## src/rtl/lsu_ctrl.sv

```systemverilog
// RV32I load/store unit: accepts one core request, issues one word-aligned bus access, returns a sign/zero-extended load result.
// Latency is N+2 when mem_ready is held high. The core is stalled until done, and a bus that never answers is aborted after TIMEOUT_CYCLES.
module lsu_ctrl #(
    parameter int TIMEOUT_CYCLES = 255
) (
    input  logic        clk,
    input  logic        rst_n,
    input  logic        req_valid,
    input  logic        req_write,
    input  logic [2:0]  req_func3,
    input  logic [31:0] req_addr,
    input  logic [31:0] req_wdata,
    output logic        stall,
    output logic        done,
    output logic        err,
    output logic [31:0] rdata,
    output logic        mem_valid,
    input  logic        mem_ready,
    output logic        mem_we,
    output logic [31:0] mem_addr,
    output logic [31:0] mem_wdata,
    output logic [3:0]  mem_wstrb,
    input  logic [31:0] mem_rdata
);
    localparam int CW = $clog2(TIMEOUT_CYCLES + 1);

    typedef enum logic [1:0] {S_IDLE, S_REQ, S_RESP, S_ERR} state_t;

    state_t        r_state;
    logic [CW-1:0] r_cnt;
    logic          r_mem_valid;
    logic          r_mem_we;
    logic [31:0]   r_mem_addr;
    logic [31:0]   r_mem_wdata;
    logic [3:0]    r_mem_wstrb;
    logic          r_done;
    logic          r_err;
    logic [31:0]   r_rdata;
    logic [2:0]    r_func3;
    logic [1:0]    r_lane;

    logic          w_misalign;
    logic          w_bad_f3;
    logic          w_illegal;
    logic [31:0]   w_wdata;
    logic [3:0]    w_wstrb;
    logic [7:0]    w_byte;
    logic [15:0]   w_half;
    logic [31:0]   w_load;
    logic [CW-1:0] w_cnt_inc;

    always_comb begin
        w_misalign = 1'b0;
        case (req_func3[1:0])
            2'b01:   w_misalign = req_addr[0];
            2'b10:   w_misalign = |req_addr[1:0];
            default: w_misalign = 1'b0;
        endcase
        // Loads allow the unsigned byte/half encodings (100, 101); stores do not.
        if (req_write)
            w_bad_f3 = req_func3[2] | (req_func3[1:0] == 2'b11);
        else
            w_bad_f3 = (req_func3[1:0] == 2'b11) | (req_func3 == 3'b110);
        w_illegal = w_bad_f3 | w_misalign;
    end

    always_comb begin
        w_wdata = req_wdata;
        w_wstrb = 4'b1111;
        case (req_func3[1:0])
            2'b00: begin
                w_wdata = {4{req_wdata[7:0]}};
                w_wstrb = 4'b0001 << req_addr[1:0];
            end
            2'b01: begin
                w_wdata = {2{req_wdata[15:0]}};
                w_wstrb = 4'b0011 << {req_addr[1], 1'b0};
            end
            default: begin
                w_wdata = req_wdata;
                w_wstrb = 4'b1111;
            end
        endcase
        if (!req_write)
            w_wstrb = 4'b0000;
    end

    always_comb begin
        case (r_lane)
            2'd0:    w_byte = mem_rdata[7:0];
            2'd1:    w_byte = mem_rdata[15:8];
            2'd2:    w_byte = mem_rdata[23:16];
            default: w_byte = mem_rdata[31:24];
        endcase
        w_half = r_lane[1] ? mem_rdata[31:16] : mem_rdata[15:0];
        case (r_func3)
            3'b000:  w_load = {{24{w_byte[7]}}, w_byte};
            3'b001:  w_load = {{16{w_half[15]}}, w_half};
            3'b100:  w_load = {24'd0, w_byte};
            3'b101:  w_load = {16'd0, w_half};
            default: w_load = mem_rdata;
        endcase
    end

    assign w_cnt_inc = r_cnt + CW'(1);

    always_ff @(posedge clk) begin
        if (!rst_n) begin
            r_state     <= S_IDLE;
            r_cnt       <= '0;
            r_mem_valid <= 1'b0;
            r_mem_we    <= 1'b0;
            r_mem_addr  <= 32'd0;
            r_mem_wdata <= 32'd0;
            r_mem_wstrb <= 4'd0;
            r_done      <= 1'b0;
            r_err       <= 1'b0;
            r_rdata     <= 32'd0;
            r_func3     <= 3'd0;
            r_lane      <= 2'd0;
        end else begin
            r_done <= 1'b0;
            r_err  <= 1'b0;
            case (r_state)
                S_IDLE: begin
                    if (req_valid) begin
                        if (w_illegal) begin
                            r_state <= S_ERR;
                            r_done  <= 1'b1;
                            r_err   <= 1'b1;
                        end else begin
                            r_state     <= S_REQ;
                            r_cnt       <= '0;
                            r_mem_valid <= 1'b1;
                            r_mem_we    <= req_write;
                            r_mem_addr  <= {req_addr[31:2], 2'b00};
                            r_mem_wdata <= w_wdata;
                            r_mem_wstrb <= w_wstrb;
                            r_func3     <= req_func3;
                            r_lane      <= req_addr[1:0];
                        end
                    end
                end
                S_REQ: begin
                    // A late mem_ready wins over a timeout expiring in the same cycle.
                    if (mem_ready) begin
                        r_state     <= S_RESP;
                        r_mem_valid <= 1'b0;
                        r_done      <= 1'b1;
                        if (!r_mem_we)
                            r_rdata <= w_load;
                    end else if (w_cnt_inc == CW'(TIMEOUT_CYCLES)) begin
                        r_state     <= S_ERR;
                        r_mem_valid <= 1'b0;
                        r_done      <= 1'b1;
                        r_err       <= 1'b1;
                    end else begin
                        r_cnt <= w_cnt_inc;
                    end
                end
                S_RESP:  r_state <= S_IDLE;
                S_ERR:   r_state <= S_IDLE;
                default: r_state <= S_IDLE;
            endcase
        end
    end

    assign stall     = req_valid & ~r_done;
    assign done      = r_done;
    assign err       = r_err;
    assign rdata     = r_rdata;
    assign mem_valid = r_mem_valid;
    assign mem_we    = r_mem_we;
    assign mem_addr  = r_mem_addr;
    assign mem_wdata = r_mem_wdata;
    assign mem_wstrb = r_mem_wstrb;

endmodule

```

## config.mk

```make
export PLATFORM = asap7
export DESIGN_NAME = lsu_ctrl
export DESIGN_NICKNAME = d
export VERILOG_FILES = /design/src/rtl/lsu_ctrl.sv
export SDC_FILE = /design/constraint.sdc
export NUM_CORES = 1
export LEC_CHECK = 0
export BUFFER_PORTS_ARGS = -buffer_cell BUFx2_ASAP7_75t_R
export CAP_MARGIN = 10
export CORE_MARGIN = 2
export CORE_UTILIZATION = 53
export CORNER = TC
export CTS_BUF_LIST = BUFx8_ASAP7_75t_R BUFx16f_ASAP7_75t_R
export CTS_CLUSTER_SIZE = 8
export DETAILED_ROUTE_END_ITERATION = 10
export PLACE_DENSITY = 0.94
export SYNTH_ARGS = -nofsm -noshare
export SYNTH_HDL_FRONTEND = slang
export SYNTH_SLANG_ARGS = --single-unit
```

## constraint.sdc

```tcl
# times in ps, capacitances in fF
create_clock -name clk -period 320 [get_ports clk]
set_input_delay 64 -clock clk [delete_from_list [all_inputs] [get_ports clk]]
set_output_delay 64 -clock clk [all_outputs]
set_load 0.5 [all_outputs]
```

### Word level (Yosys, flattened, before mapping)

Index checks and enable logic that the tools add are counted.

| cells by class | value |
|---|---|
| multiplexer cells | 30 |
| bitwise gates (word level) | 7 |
| shift-type cells | 2 |
| equal/unequal tests | 18 |
| reductions and logical operators | 12 |
| add/subtract/negate cells | 1 |

Operators by type and width:

| kind | number |
|---|---|
| case mux 32 bit (4 select lines) | 1 |
| case mux 32 bit (2 select lines) | 1 |
| two-way mux 8 bit | 4 |
| case mux 8 bit (3 select lines) | 1 |
| two-way mux 16 bit | 1 |
| case mux 8 bit (2 select lines) | 1 |
| == test 2 bit (second input constant) | 5 |
| two-way mux 1 bit | 10 |
| == test 3 bit (second input constant) | 3 |
| adder 8 x 1 -> 8 bit (second input constant) | 1 |
| == test 8 bit (second input constant) | 1 |
| two-way mux 2 bit | 4 |
| inequality test 2 bit (second input constant) | 4 |
| case mux 1 bit (2 select lines) | 4 |
| case mux 4 bit (2 select lines) | 1 |
| == test 2 x 1 -> 1 bit (second input constant) | 3 |
| logical NOT 2 bit | 3 |
| case mux 2 bit (3 select lines) | 1 |
| AND reduction 3 bit | 2 |
| AND reduction 5 bit | 1 |
| two-way mux 4 bit | 1 |
| AND reduction 4 bit | 1 |
| OR reduction 2 bit | 2 |
| left shift 1 x 2 -> 4 bit (first input constant) | 1 |
| 9 further kinds | 13 |

| word-level totals | value |
|---|---|
| word-level logic and storage cells | 82 |
| input port bits | 104 |
| register bits | 117 |

### Longest topological paths before layout

Gate-level depths: netlist of run 1.

| depth | value |
|---|---|
| word-level depth | 7 |
| gate-level depth with buffers | 7 |
| mapped depth without buffers | 5 |

### Worst setup path after synthesis of run 1

Ideal clock, no wire load.

| timing | value |
|---|---|
| path kind | flip-flop to flip-flop |
| from | register r_cnt[1] |
| to | register r_cnt[4] |
| buffers on the path | 0 |
| cell stages (with the launch flop) | 6 |
| slack | 40.7 ps |
| period minus slack after synthesis | 279.3 ps |
| arrival | 272.5 ps |
| library setup time | 6.8 ps |
| cell sequence | DFFHQNx1 OR4x1 OR5x1 OR3x2 AND5x1 OA211x2 |

| on the way | value |
|---|---|
| longest elaborated chain between the ends | 4 |
| elaborated cells between the ends (all ways) | 7 |
| those cells by class | add/sub (1); eq/ne (2); mux (3); reduce/logical (1) |

RTL lines:

| item | line | text |
|---|---|---|
| start, declared | 30 | `logic [CW-1:0] r_cnt;` |
| start signal, assigned | 158 | `r_cnt <= w_cnt_inc;` |
| adder 8 x 1 -> 8 bit (*) | 105 | `assign w_cnt_inc = r_cnt + CW'(1);` |
| == test 8 bit or two-way mux 8 bit (tied branches) | 152 | `end else if (w_cnt_inc == CW'(TIMEOUT_CYCLES)) begin` |
| inequality test 2 bit (no line) or two-way mux 8 bit (tied branches) | - |  |
| AND reduction 5 bit (no line) or case mux 8 bit (2 select lines) (tied branches) | - |  |

Mark *: on every way between the ends. The rest lies on a longest branch, timed or not. The select of a mux whose other input is x is not followed.
A chain may end at the register's enable or synchronous reset.

### Worst setup path in the final report of run 1

| timing | value |
|---|---|
| from | register r_state[1] |
| to | register r_mem_addr[26] (netlist: mem_addr[26]) |

| on the way | value |
|---|---|
| longest elaborated chain between the ends | 2 |

RTL lines:

| item | line | text |
|---|---|---|
| start, declared | 29 | `state_t r_state;` |
| start signal, assigned | 109 | `r_state <= S_IDLE;` |
| start signal, assigned | 128 | `r_state <= S_ERR;` |
| start signal, assigned | 132 | `r_state <= S_REQ;` |
| logical NOT 2 bit | 124 | `case (r_state)` |
| AND reduction 3 bit (no line) | - |  |
| end signal, assigned | 136 | `r_mem_addr <= {req_addr[31:2], 2'b00};` |
| end, declared | 33 | `logic [31:0] r_mem_addr;` |

No other way between the ends.

==> results of run 1 <==
==> placed cells by master, fill, tap and decap left out, types with 2 or more instances in the layout <==
master / count
INVx3: 3
DFFHQNx1: 117
AND5x1: 3
BUFx16f: 17
OA211x2: 106
AO21x1: 47
AND2x2: 33
AO221x1: 15
NOR2x1: 5
BUFx2: 206
NAND2x1: 111
INVx2: 4
BUFx8: 3
OR2x2: 3
OR3x1: 8
OR5x1: 3
AO22x1: 21
BUFx3: 14
OAI21x1: 3
INVx1: 128
AOI21x1: 9
BUFx6f: 3
AND4x1: 3
OAI22x1: 2
TIELOx1: 2
OR4x1: 5
AND3x1: 18
OA21x2: 14
==> where the power goes <==
group / internal [mW] / switching [mW] / leakage (nW)
clock: 0.403 / 0.209 / 10.1
combinational: 0.125 / 0.104 / 66.2
sequential: 0.481 / 0.0221 / 26.0
total: 1.01 / 0.335 / 102
==> metal layers <==
layer  share of wire (%)  GRT usage, %  vias up  wire length (um)
M1                     -             -     2799                 -
M2                    32         17.19     3583               707
M3                    43         15.98      518               929
M4                    16         7.505      154               356
M5                   8.7         5.135        2               191
M6                     0             0        0                 0
M7                     0             0        -                 0
==> how the worst min path moves through the flow <==
| stage | slack (ps) | end | startpoint | depth (start not counted) |
|---|---|---|---|---|
| after CTS | 17 | mem_addr[20]$_SDFFE_PN0P_ | req_addr[20] | 2 |
| after global placement | 66 | mem_wstrb[3]$_SDFFE_PN0P_ | mem_wstrb[3]$_SDFFE_PN0P_ | 2 |
| after detailed placement | 66 | mem_wstrb[1]$_SDFFE_PN0P_ | mem_wstrb[1]$_SDFFE_PN0P_ | 2 |
| after global routing | 15 | mem_addr[5]$_SDFFE_PN0P_ | req_addr[5] | 2 |
| final | 20 | mem_addr[15]$_SDFFE_PN0P_ | req_addr[15] | 2 |
| after floorplan | 64 | mem_wstrb[1]$_SDFFE_PN0P_ | mem_wstrb[1]$_SDFFE_PN0P_ | 2 |
==> stage by stage <==
step,instance area (sq um),setup WS [ps],instances,hold WS (ps)
floorplan,86.79,40.72,714,63.64
global placement,102.4,21.11,976,65.64
detailed placement,102.4,17.88,976,66.22
CTS,109.1,37.99,1008,17.48
global route,109.1,6.638,1008,15.37
finish,109.1,-22.80,1008,19.70
==> registers in the layout, indices dropped and copies added, names as in the netlist <==
name,cells
mem_wdata,32
rdata,32
mem_addr,30
r_cnt,8
mem_wstrb,4
r_func3,3
r_lane,2
r_state,2
done,1
err,1
mem_valid,1
mem_we,1
==> worst reg2reg max path, stage delays in order, from the launching register on <==
cell and delay (ps):
DFFHQNx1 55, BUFx3 28, NAND3x1 14, AO21x2 34, BUFx24 33, NAND2x1 130, OA211x2 34
==> cell type report <==
cell class	count	area, sq um
clock inverters	12	0.7290
fillers	737	48.55
tie cells	2	0.08748
well taps	92	2.683
flip-flops and latches	117	34.12
inverters	124	5.424
clock buffers	20	5.978
repair buffers	224	17.12
multi-input cells	417	42.92
==> logic make-up (layout without fill, tap and decap cells) <==
kind of cell	count (synthesis)	after routing	share of synthesized area (%)
AOI/OAI and AO/OA	222	222	29.28
and+or+nand+nor	195	195	20.18
buffers and inverters	178	380	11.16
DFF	117	117	39.33
other	1	2	0.05042
==> summary.md, run 1 <==
| Metric | Value |
|---|---|
| Worst setup margin | `-22.80 ps` |
| TritonCTS Buffers | `17` |
| Worst reg2reg path startpoint | `r_state[1]$_SDFFE_PN0P_` |
| Max VDD drop | `0.004076 V` |
| Crit. Startpoint | `r_state[1]$_SDFFE_PN0P_` |
| Largest net degree at the start of global routing | `146` |
| Avg Cell Area, Syn | `about 0.12 sq um` |
| Period utilization | `107.1%` |
| Unrepaired setup endpoints after global routing | `false` |
| Reg2Reg Setup Slack | `-23 ps` |
| Final core utilization | `between 60 and 70%` |
| Detail Placement HPWL | `1659 um` |
| Crit path capture | `mem_addr[26]$_SDFFE_PN0P_` |
| Critical path class | `register to register` |
| Ys async rst share | `0%` |
| Final wirelength | `approximately 2200 um` |
| Top cells by area in the synthesized netlist | `DFFHQNx1 39%, OA211x2 14%, NAND2x1 11%` |
| Hold_buf cts | `0` |
| Post-synthesis cell count | `just over 700` |
| Worst path arrival time | `roughly 400 ps` |
| CTS tree | `built` |
| Share of layout cells above drive strength 1 | `45.09%` |
| Crit Path Max Fanout | `145` |
| Boundary pin count | `209` |
| Post-cts sizing count | `0` |
| Starting DRC count in detailed routing | `225` |
| Cells along the critical path | `BUFx3 > NAND3x1 > AO21x2 > BUFx24 > NAND2x1 > OA211x2` |
| Clock period minus worst slack | `about 340 ps` |
| CTS root buf | `BUFx8` |
| Measured slew at the worst slew-check pin | `278.0 ps` |
| PortBufs | `206` |
| Vias | `7056` |
| Seq/Total Area, Yosys | `about two fifths` |
| Initial Util | `55.04%` |
| Initial DRT Pass Iterations | `4` |
| First-pass GRT wire length | `3324 um` |
| Failing checks | `negative setup slack` |
| Vias per cell | `7.000` |
| Hold Vio Cnt, Final | `0` |
| Gr ovfl total | `0` |
| Top FF cell, synth | `DFFHQNx1` |
| Final net count | `1007` |
| R2R depth | `6` |
| Final Setup Violations | `25` |
| Slew Limit Fails | `0` |
| Pwr per Cell Area | `12330 nW/um^2` |
| Worst-Skew Late Latency | `76 ps` |
| Headroom to the max-slew limit | `13.14%` |
| Seq cells post-synth | `between 100 and 150` |
| Clk buf depth | `2` |
| Synth top cells by count | `124 x INVx1, 117 x DFFHQNx1, 111 x NAND2x1, 106 x OA211x2, 48 x AO21x1` |
| Reg2reg end | `mem_addr[26]$_SDFFE_PN0P_` |
| Antenna Nets Post-Route | `0` |
| Overall routing resource usage | `9.198%` |
| Clock sinks | `117` |
| Count of cell types in the netlist | `31` |
| Synth area leader | `DFFHQNx1` |
| Worst-path clk slew | `12 ps` |
| CP required | `381 ps` |
| Pwr Total | `about 1.3 mW` |
| Synth top area share | `between 30% and 40%` |
| Die ar. | `282.0 sq um` |
| Rows | `between 40 and 50` |
| Die Y | `16.79 um` |
| Average wire per standard cell | `2.166 um` |
| Worst setup EP type | `register` |
| Diode count | `0` |
| Vias in the first global route | `about 6500` |
| Residual DRC | `0` |
| Leak pwr | `102.3 nW` |
| Mapped Area | `slightly below 90 sq um` |
| Core Box Area | `157.6 sq um` |
| Layout Skew | `5.383 ps` |
| Final estimated routing congestion in global placement | `0.5530` |
| Critical-path cell with the highest stage delay | `DFFHQNx1` |
| Yosys warns | `1` |
| Outcome | `finished, violations left` |
| Area grow syn2layout | `25.71%` |
| Hold Path Class | `primary input to register` |
| Worst path top cell family by delay | `compound AO/OA/AOI/OAI gates` |
| Max Cap Violations | `0` |
| Setup Buffers After CTS | `0` |
| CP startpoint kind | `register` |
| Fmax achieved | `2917 MHz` |
| Die width | `~17 um` |
| Setup TNS | `-394.6 ps` |
| Largest stage delay, worst path | `55 ps` |
| Crit. path cell count | `6` |
| H-tree levels | `4` |
| Top-count cell post-synth | `INVx1` |
| Worst Path Buf+Inv | `2` |
Power figures use the tool's default switching activity.
==> run 2: changes to the inputs <==
--- a/config.mk
+++ b/config.mk
@@ -14,6 +14,7 @@
 export CTS_CLUSTER_SIZE = 8
 export DETAILED_ROUTE_END_ITERATION = 10
 export PLACE_DENSITY = 0.94
+export REMOVE_ABC_BUFFERS = 1
 export SYNTH_ARGS = -nofsm -noshare
 export SYNTH_HDL_FRONTEND = slang
 export SYNTH_SLANG_ARGS = --single-unit
==> run 2 against run 1 <==
  * The run now ends clean
  * Total power grew 0.76%
  * Core utilization increased by 0.24 points
  * Via count up 1.7%
  * Critical path depth down 1
  * Die area stayed put
==> summary.md, run 2 (synthesis gave the netlist of run 1 again) <==
| Metric | Value |
|---|---|
| Die ar. | `282.0 sq um` |
| CP startpoint kind | `register` |
| Pre-CTS setup slack | `18.64 ps` |
| Hold Path Class | `primary input to register` |
| Worst path top cell family by delay | `compound AO/OA/AOI/OAI gates` |
| Critical path class | `register to register` |
| Worst-Skew Late Latency | `76 ps` |
| Die width | `around 17 um` |
| Share of layout cells above drive strength 1 | `45.49%` |
| Vias per cell | `7.081` |
| Max VDD drop | `between 0.004 and 0.005 V` |
| Post-cts sizing count | `0` |
| Worst path arrival time | `361 ps` |
| H-tree levels | `4` |
| Commonest non-fill, non-tap cell in the layout | `BUFx2` |
| Worst min-delay path startpoint | `req_addr[12]` |
| CTS root buf | `BUFx8` |
| Final Setup Violations | `0` |
| Outcome | `completed` |
| Diode count | `0` |
| Boundary pin count | `209` |
| Average wire per standard cell | `2.265 um` |
| Crit. path cell count | `5` |
| Worst-path clk slew | `11 ps` |
| Rows | `46` |
| Fmax achieved | `approximately 3300 MHz` |
| Leak pwr | `102.7 nW` |
| Slew Limit Fails | `0` |
| Clock sinks | `between 100 and 150` |
| Overall routing resource usage | `around a tenth` |
| Vias | `~7000` |
| Worst setup margin | `20.20 ps` |
| Fillcell total | `758` |
| Die Y | `~17 um` |
| Unrepaired setup endpoints after global routing | `false` |
| Area grow syn2layout | `26.15%` |
| Hold path cells | `2` |
| R2R depth | `5` |
| Vias in the first global route | `6616` |
| Clock period minus worst slack | `299.8 ps` |
| Pwr per Cell Area | `12380 nW/um^2` |
| Hold Vio Cnt, Final | `0` |
| Measured slew at the worst slew-check pin | `between 90 and 100 ps` |
| Worst Path Buf+Inv | `1` |
| Gr ovfl total | `0` |
| Residual DRC | `0` |
| Clk buf depth | `2` |
| Largest stage delay, worst path | `79 ps` |
| Period utilization | `93.69%` |
| Layout Skew | `5.350 ps` |
| M3 routed WL | `1048 um` |
| Starting DRC count in detailed routing | `192` |
| Largest net degree at the start of global routing | `57` |
| Wire length on M2 | `approximately 740 um` |
| Hold_buf cts | `0` |
| Worst reg2reg path startpoint | `r_lane[1]$_SDFFE_PN0P_` |
| Initial Util | `55.04%` |
| Reg2reg end | `rdata[26]$_SDFFE_PN0P_` |
| Detail Placement HPWL | `1733 um` |
| CTS tree | `built` |
| First-pass GRT wire length | `3453 um` |
| Final wirelength | `2294 um` |
| PortBufs | `a little over 200` |
| Setup Buffers After CTS | `0` |
| Antenna Nets Post-Route | `0` |
| Final net count | `1012` |
| Headroom to the max-slew limit | `70.72%` |
| Worst setup EP type | `register` |
| Critical-path cell with the highest stage delay | `DFFHQNx1` |
| CP required | `381 ps` |
| Worst hold endpoint | `mem_addr[12]$_SDFFE_PN0P_` |
| Initial DRT Pass Iterations | `4` |
| Pwr Total | `1.355 mW` |
| Crit Path Max Fanout | `16` |
| Core Box Area | `157.6 sq um` |
| Final estimated routing congestion in global placement | `around 0.6` |
| Commonest non-fill, non-tap cells in the layout | `206 x BUFx2, 127 x INVx1, 117 x DFFHQNx1, 111 x NAND2x1, 106 x OA211x2` |
| Reg2Reg Setup Slack | `20 ps` |
| Max Cap Violations | `0` |
| WL M4 | `259 um` |
| TritonCTS Buffers | `17` |
| Cells along the critical path | `INVx1 > AOI21x1 > AOI211x1 > OA21x2 > OA211x2` |
-- run 2: changes by cell type in the layout (fill, tap and decap cells not counted), sizes merged --
| cell | before | now |
|---|---|---|
| BUF | 244 | 250 |
| INV | 136 | 135 |
-- run 2: layer usage --
layer	global-route usage (%)	part of all wire [%]	vias to the layer above
M2	18.68	32	3629
M6	0	0	0
M5	6.637	11	2
M7	0	0	-
M3	18.26	46	551
M4	3.731	11	182
M1	-	-	2809
-- run 2: area by class of cell --
| type | instances | area (sq um) | area share [%] |
|---|---|---|---|
| clock inverters | 11 | 0.6707 | 0.6128 |
| inverters | 124 | 5.424 | 4.956 |
| repair buffers | 229 | 17.38 | 15.88 |
| tie cells | 2 | 0.08748 | 0.07994 |
| well taps | 92 | 2.683 | 2.451 |
| multi-input cells | 417 | 42.92 | 39.22 |
| flip-flops and latches | 117 | 34.12 | 31.18 |
| clock buffers | 21 | 6.153 | 5.622 |
-- run 2: how the worst max path moves through the flow --
stage	startpoint	to	slack, ps
after floorplan	r_state[0]$_SDFFE_PN0P_	r_cnt[4]$_SDFFE_PN0P_	-514
after global placement	req_func3[0]	r_cnt[4]$_SDFFE_PN0P_	21
after detailed placement	req_func3[0]	r_cnt[4]$_SDFFE_PN0P_	19
after CTS	r_lane[1]$_SDFFE_PN0P_	rdata[26]$_SDFFE_PN0P_	26
after global routing	r_lane[1]$_SDFFE_PN0P_	rdata[26]$_SDFFE_PN0P_	12
final	r_lane[1]$_SDFFE_PN0P_	rdata[26]$_SDFFE_PN0P_	20
-- run 2: per-stage QoR --
| step | hold WS [ps] | setup TNS (ps) | utilization [%] | instance area (sq um) | instances |
|---|---|---|---|---|---|
| global route | 16.58 | 0 | 69.44 | 109.4 | 1013 |
| global placement | 65.16 | 0 | 65.11 | 102.6 | 981 |
| CTS | 19.30 | 0 | 69.44 | 109.4 | 1013 |
| finish | 20.48 | 0 | 69.44 | 109.4 | 1013 |
| floorplan | 63.61 | -33062 | - | 82.54 | 660 |
| detailed placement | 66.60 | 0 | 65.11 | 102.6 | 981 |
-- run 2: where the power goes --
group	switching (mW)	internal [mW]	total [mW]
Combinational	0.105	0.123	0.228
Clock	0.210	0.413	0.623
Sequential	0.0229	0.481	0.504
Total	0.338	1.02	1.35
==> run 3: changes to the inputs <==
--- a/config.mk
+++ b/config.mk
@@ -7,6 +7,7 @@
 export LEC_CHECK = 0
 export BUFFER_PORTS_ARGS = -buffer_cell BUFx2_ASAP7_75t_R
 export CAP_MARGIN = 10
+export CORE_ASPECT_RATIO = 0.7
 export CORE_MARGIN = 2
 export CORE_UTILIZATION = 53
 export CORNER = TC
@@ -15,6 +16,7 @@
 export DETAILED_ROUTE_END_ITERATION = 10
 export PLACE_DENSITY = 0.94
 export REMOVE_ABC_BUFFERS = 1
+export SETUP_SLACK_MARGIN = 20.0
 export SYNTH_ARGS = -nofsm -noshare
 export SYNTH_HDL_FRONTEND = slang
 export SYNTH_SLANG_ARGS = --single-unit
==> run 3 against run 2 <==
  * The run now ends with negative setup slack unresolved
  * First-iteration DRC count increased by 4.7%
  * Die area increased by 0.59%
  * Flip-flop and latch count unchanged
  * Register-to-register slack got worse by 42 ps
  * Setup slack got worse by 42 ps
  * Hold slack got worse by 0.42 ps
  * Wire length decreased by 4.5%
  * Critical path type unchanged
==> summary.md, run 3 (synthesis gave the netlist of run 1 again) <==
| Metric | Value |
|---|---|
| TritonCTS Buffers | `17` |
| Pwr per Cell Area | `around 13000 nW/um^2` |
| Average wire per standard cell | `approximately 2.2 um` |
| Initial Util | `54.10%` |
| Period utilization | `106.7%` |
| Failing checks | `negative setup slack` |
| Rows | `39` |
| Commonest non-fill, non-tap cell in the layout | `BUFx2` |
| R2R depth | `6` |
| Measured slew at the worst slew-check pin | `around 260 ps` |
| Die Y | `14.70 um` |
| Headroom to the max-slew limit | `18.61%` |
| H-tree levels | `4` |
| Core Box Area | `160.4 sq um` |
| Commonest non-fill, non-tap cells in the layout | `206 x BUFx2, 124 x INVx1, 117 x DFFHQNx1, 109 x NAND2x1, 106 x OA211x2` |
| Critical path class | `register to register` |
| Outcome | `finished, violations left` |
| Worst-path clk slew | `12 ps` |
| Final estimated routing congestion in global placement | `0.5687` |
| Fmax achieved | `slightly below 3000 MHz` |
| Residual DRC | `0` |
| CP required | `380 ps` |
| Placement Cell Area | `~100 sq um` |
| Worst setup EP type | `register` |
| Worst-Skew Late Latency | `76 ps` |
| CTS tree | `built` |
| Final wirelength | `~2200 um` |
| Overall routing resource usage | `8.923%` |
| Crit path capture | `mem_addr[15]$_SDFFE_PN0P_` |
| Clk buf depth | `2` |
| Initial DRT Pass Iterations | `4` |
| Reg2reg end | `mem_addr[15]$_SDFFE_PN0P_` |
| Unrepaired setup endpoints after global routing | `false` |
| Max Cap Violations | `0` |
| Net Switching | `345.8 uW` |
| Vias in the first global route | `roughly 6400` |
| Slew Limit Fails | `0` |
| Leak pwr | `about 100 nW` |
| Worst path arrival time | `401 ps` |
| CP startpoint kind | `register` |
| Starting DRC count in detailed routing | `201` |
| Final net count | `1010` |
| Diode count | `0` |
| Design area | `109.6 sq um` |
| Clock sinks | `117` |
| Layout Skew | `5.933 ps` |
| Gr ovfl total | `0` |
| Switching Fraction | `25.05%` |
| Worst setup margin | `-21.45 ps` |
| Hold path cells | `2` |
| Max VDD drop | `0.007801 V` |
| Final core utilization | `68.34%` |
| CTS root buf | `BUFx8` |
| Die width | `19.29 um` |
| Clock period minus worst slack | `341.5 ps` |
| Comb pwr share | `about 17%` |
| Reg2Reg Setup Slack | `-21 ps` |
| Seq pwr share | `36.4%` |
| Boundary pin count | `209` |
| Detail Placement HPWL | `1651 um` |
| Largest net degree at the start of global routing | `between 100 and 150` |
| Final Setup Violations | `23` |
| Crit. Startpoint | `r_state[1]$_SDFFE_PN0P_` |
| Share of layout cells above drive strength 1 | `between 40% and 50%` |
| Area grow syn2layout | `26.32%` |
| Hold Path Class | `primary input to register` |
| Int Power | `1.035 mW` |
| Crit Path Max Fanout | `145` |
| PortBufs | `206` |
| Die ar. | `283.7 sq um` |
| Worst reg2reg path startpoint | `r_state[1]$_SDFFE_PN0P_` |
| First-pass GRT wire length | `3246 um` |
| Antenna Nets Post-Route | `0` |
| Vias | `7186` |
| Clk pwr share | `about 47%` |
| Hold Vio Cnt, Final | `0` |
| Vias per cell | `7.208` |
run 3: changes by cell type in the layout (fill, tap and decap cells not counted), moves of 2 or more:
cell	before	now
INVx1	127	124
NAND2x2	0	2
INVx5	0	2
NAND2x1	111	109
BUFx3	17	15
run 3: final cells by class:
class	count	area (sq um)
Timing Repair Buffer	227	17.50
Inverter	124	5.438
Tie cell	2	0.08748
Fill cell	762	50.77
Sequential cell	117	34.12
Clock inverter	11	0.8311
Clock buffer	21	6.299
Multi-Input combinational cell	417	43.04
Tap cell	78	2.274
run 3: worst min path at each step:
stage          slack (ps)                         to                       from
2_1_floorplan          64  mem_wstrb[1]$_SDFFE_PN0P_  mem_wstrb[1]$_SDFFE_PN0P_
3_3_place_gp           65  mem_wstrb[3]$_SDFFE_PN0P_  mem_wstrb[3]$_SDFFE_PN0P_
3_5_place_dp           65  mem_wstrb[1]$_SDFFE_PN0P_  mem_wstrb[1]$_SDFFE_PN0P_
4_1_cts                18   mem_addr[2]$_SDFFE_PN0P_                req_addr[2]
5_1_grt                17  mem_addr[30]$_SDFFE_PN0P_               req_addr[30]
6_report               20   mem_addr[2]$_SDFFE_PN0P_                req_addr[2]
run 3: power by group through the flow:
stage	Clock, mW	Combinational, mW	Sequential, mW
CTS	0.649	0.230	0.503
floorplan	0	0.158	0.513
global route	0.665	0.242	0.504
global placement	0	0.226	0.513
finish	0.647	0.231	0.503
detailed placement	0	0.229	0.513
run 3: per-layer routing:
layer / routed length (um) / vias up / share of wire, % / GRT usage, %
M1: - / 2805 / - / -
M2: 789 / 3638 / 36 / 19.85
M3: 873 / 589 / 40 / 14.87
M4: 326 / 154 / 15 / 4.882
M5: 201 / 0 / 9.2 / 4.834
M6: 0 / 0 / 0 / 0
M7: 0 / - / 0 / 0
run 3: per-stage QoR:
step / total power [mW] / setup TNS [ps] / setup slack (ps) / cells / hold WS (ps)
2_1_floorplan: 0.6707 / -33062 / -513.8 / 660 / 63.61
3_3_place_gp: 0.7387 / 0 / 30.08 / 965 / 65.45
3_5_place_dp: 0.7416 / 0 / 26.96 / 965 / 65.29
4_1_cts: 1.381 / 0 / 29.93 / 997 / 18.29
5_1_grt: 1.411 / 0 / 22.77 / 997 / 17.43
6_report: 1.381 / -351.4 / -21.45 / 997 / 20.06
run 3: repair_timing:
item,in CTS,in global routing
hold buffers,0,0
setup buffers,0,0
endpoints found under the setup margin,0,30
resized for setup,0,3
run 3: critical path, stage by stage, from the launching register on:
cell and delay [ps]:
DFFHQNx1 54, BUFx3 27, NAND3x1 13, AO21x2 34, BUFx24 37, NAND2x1 43
OA211x2 34
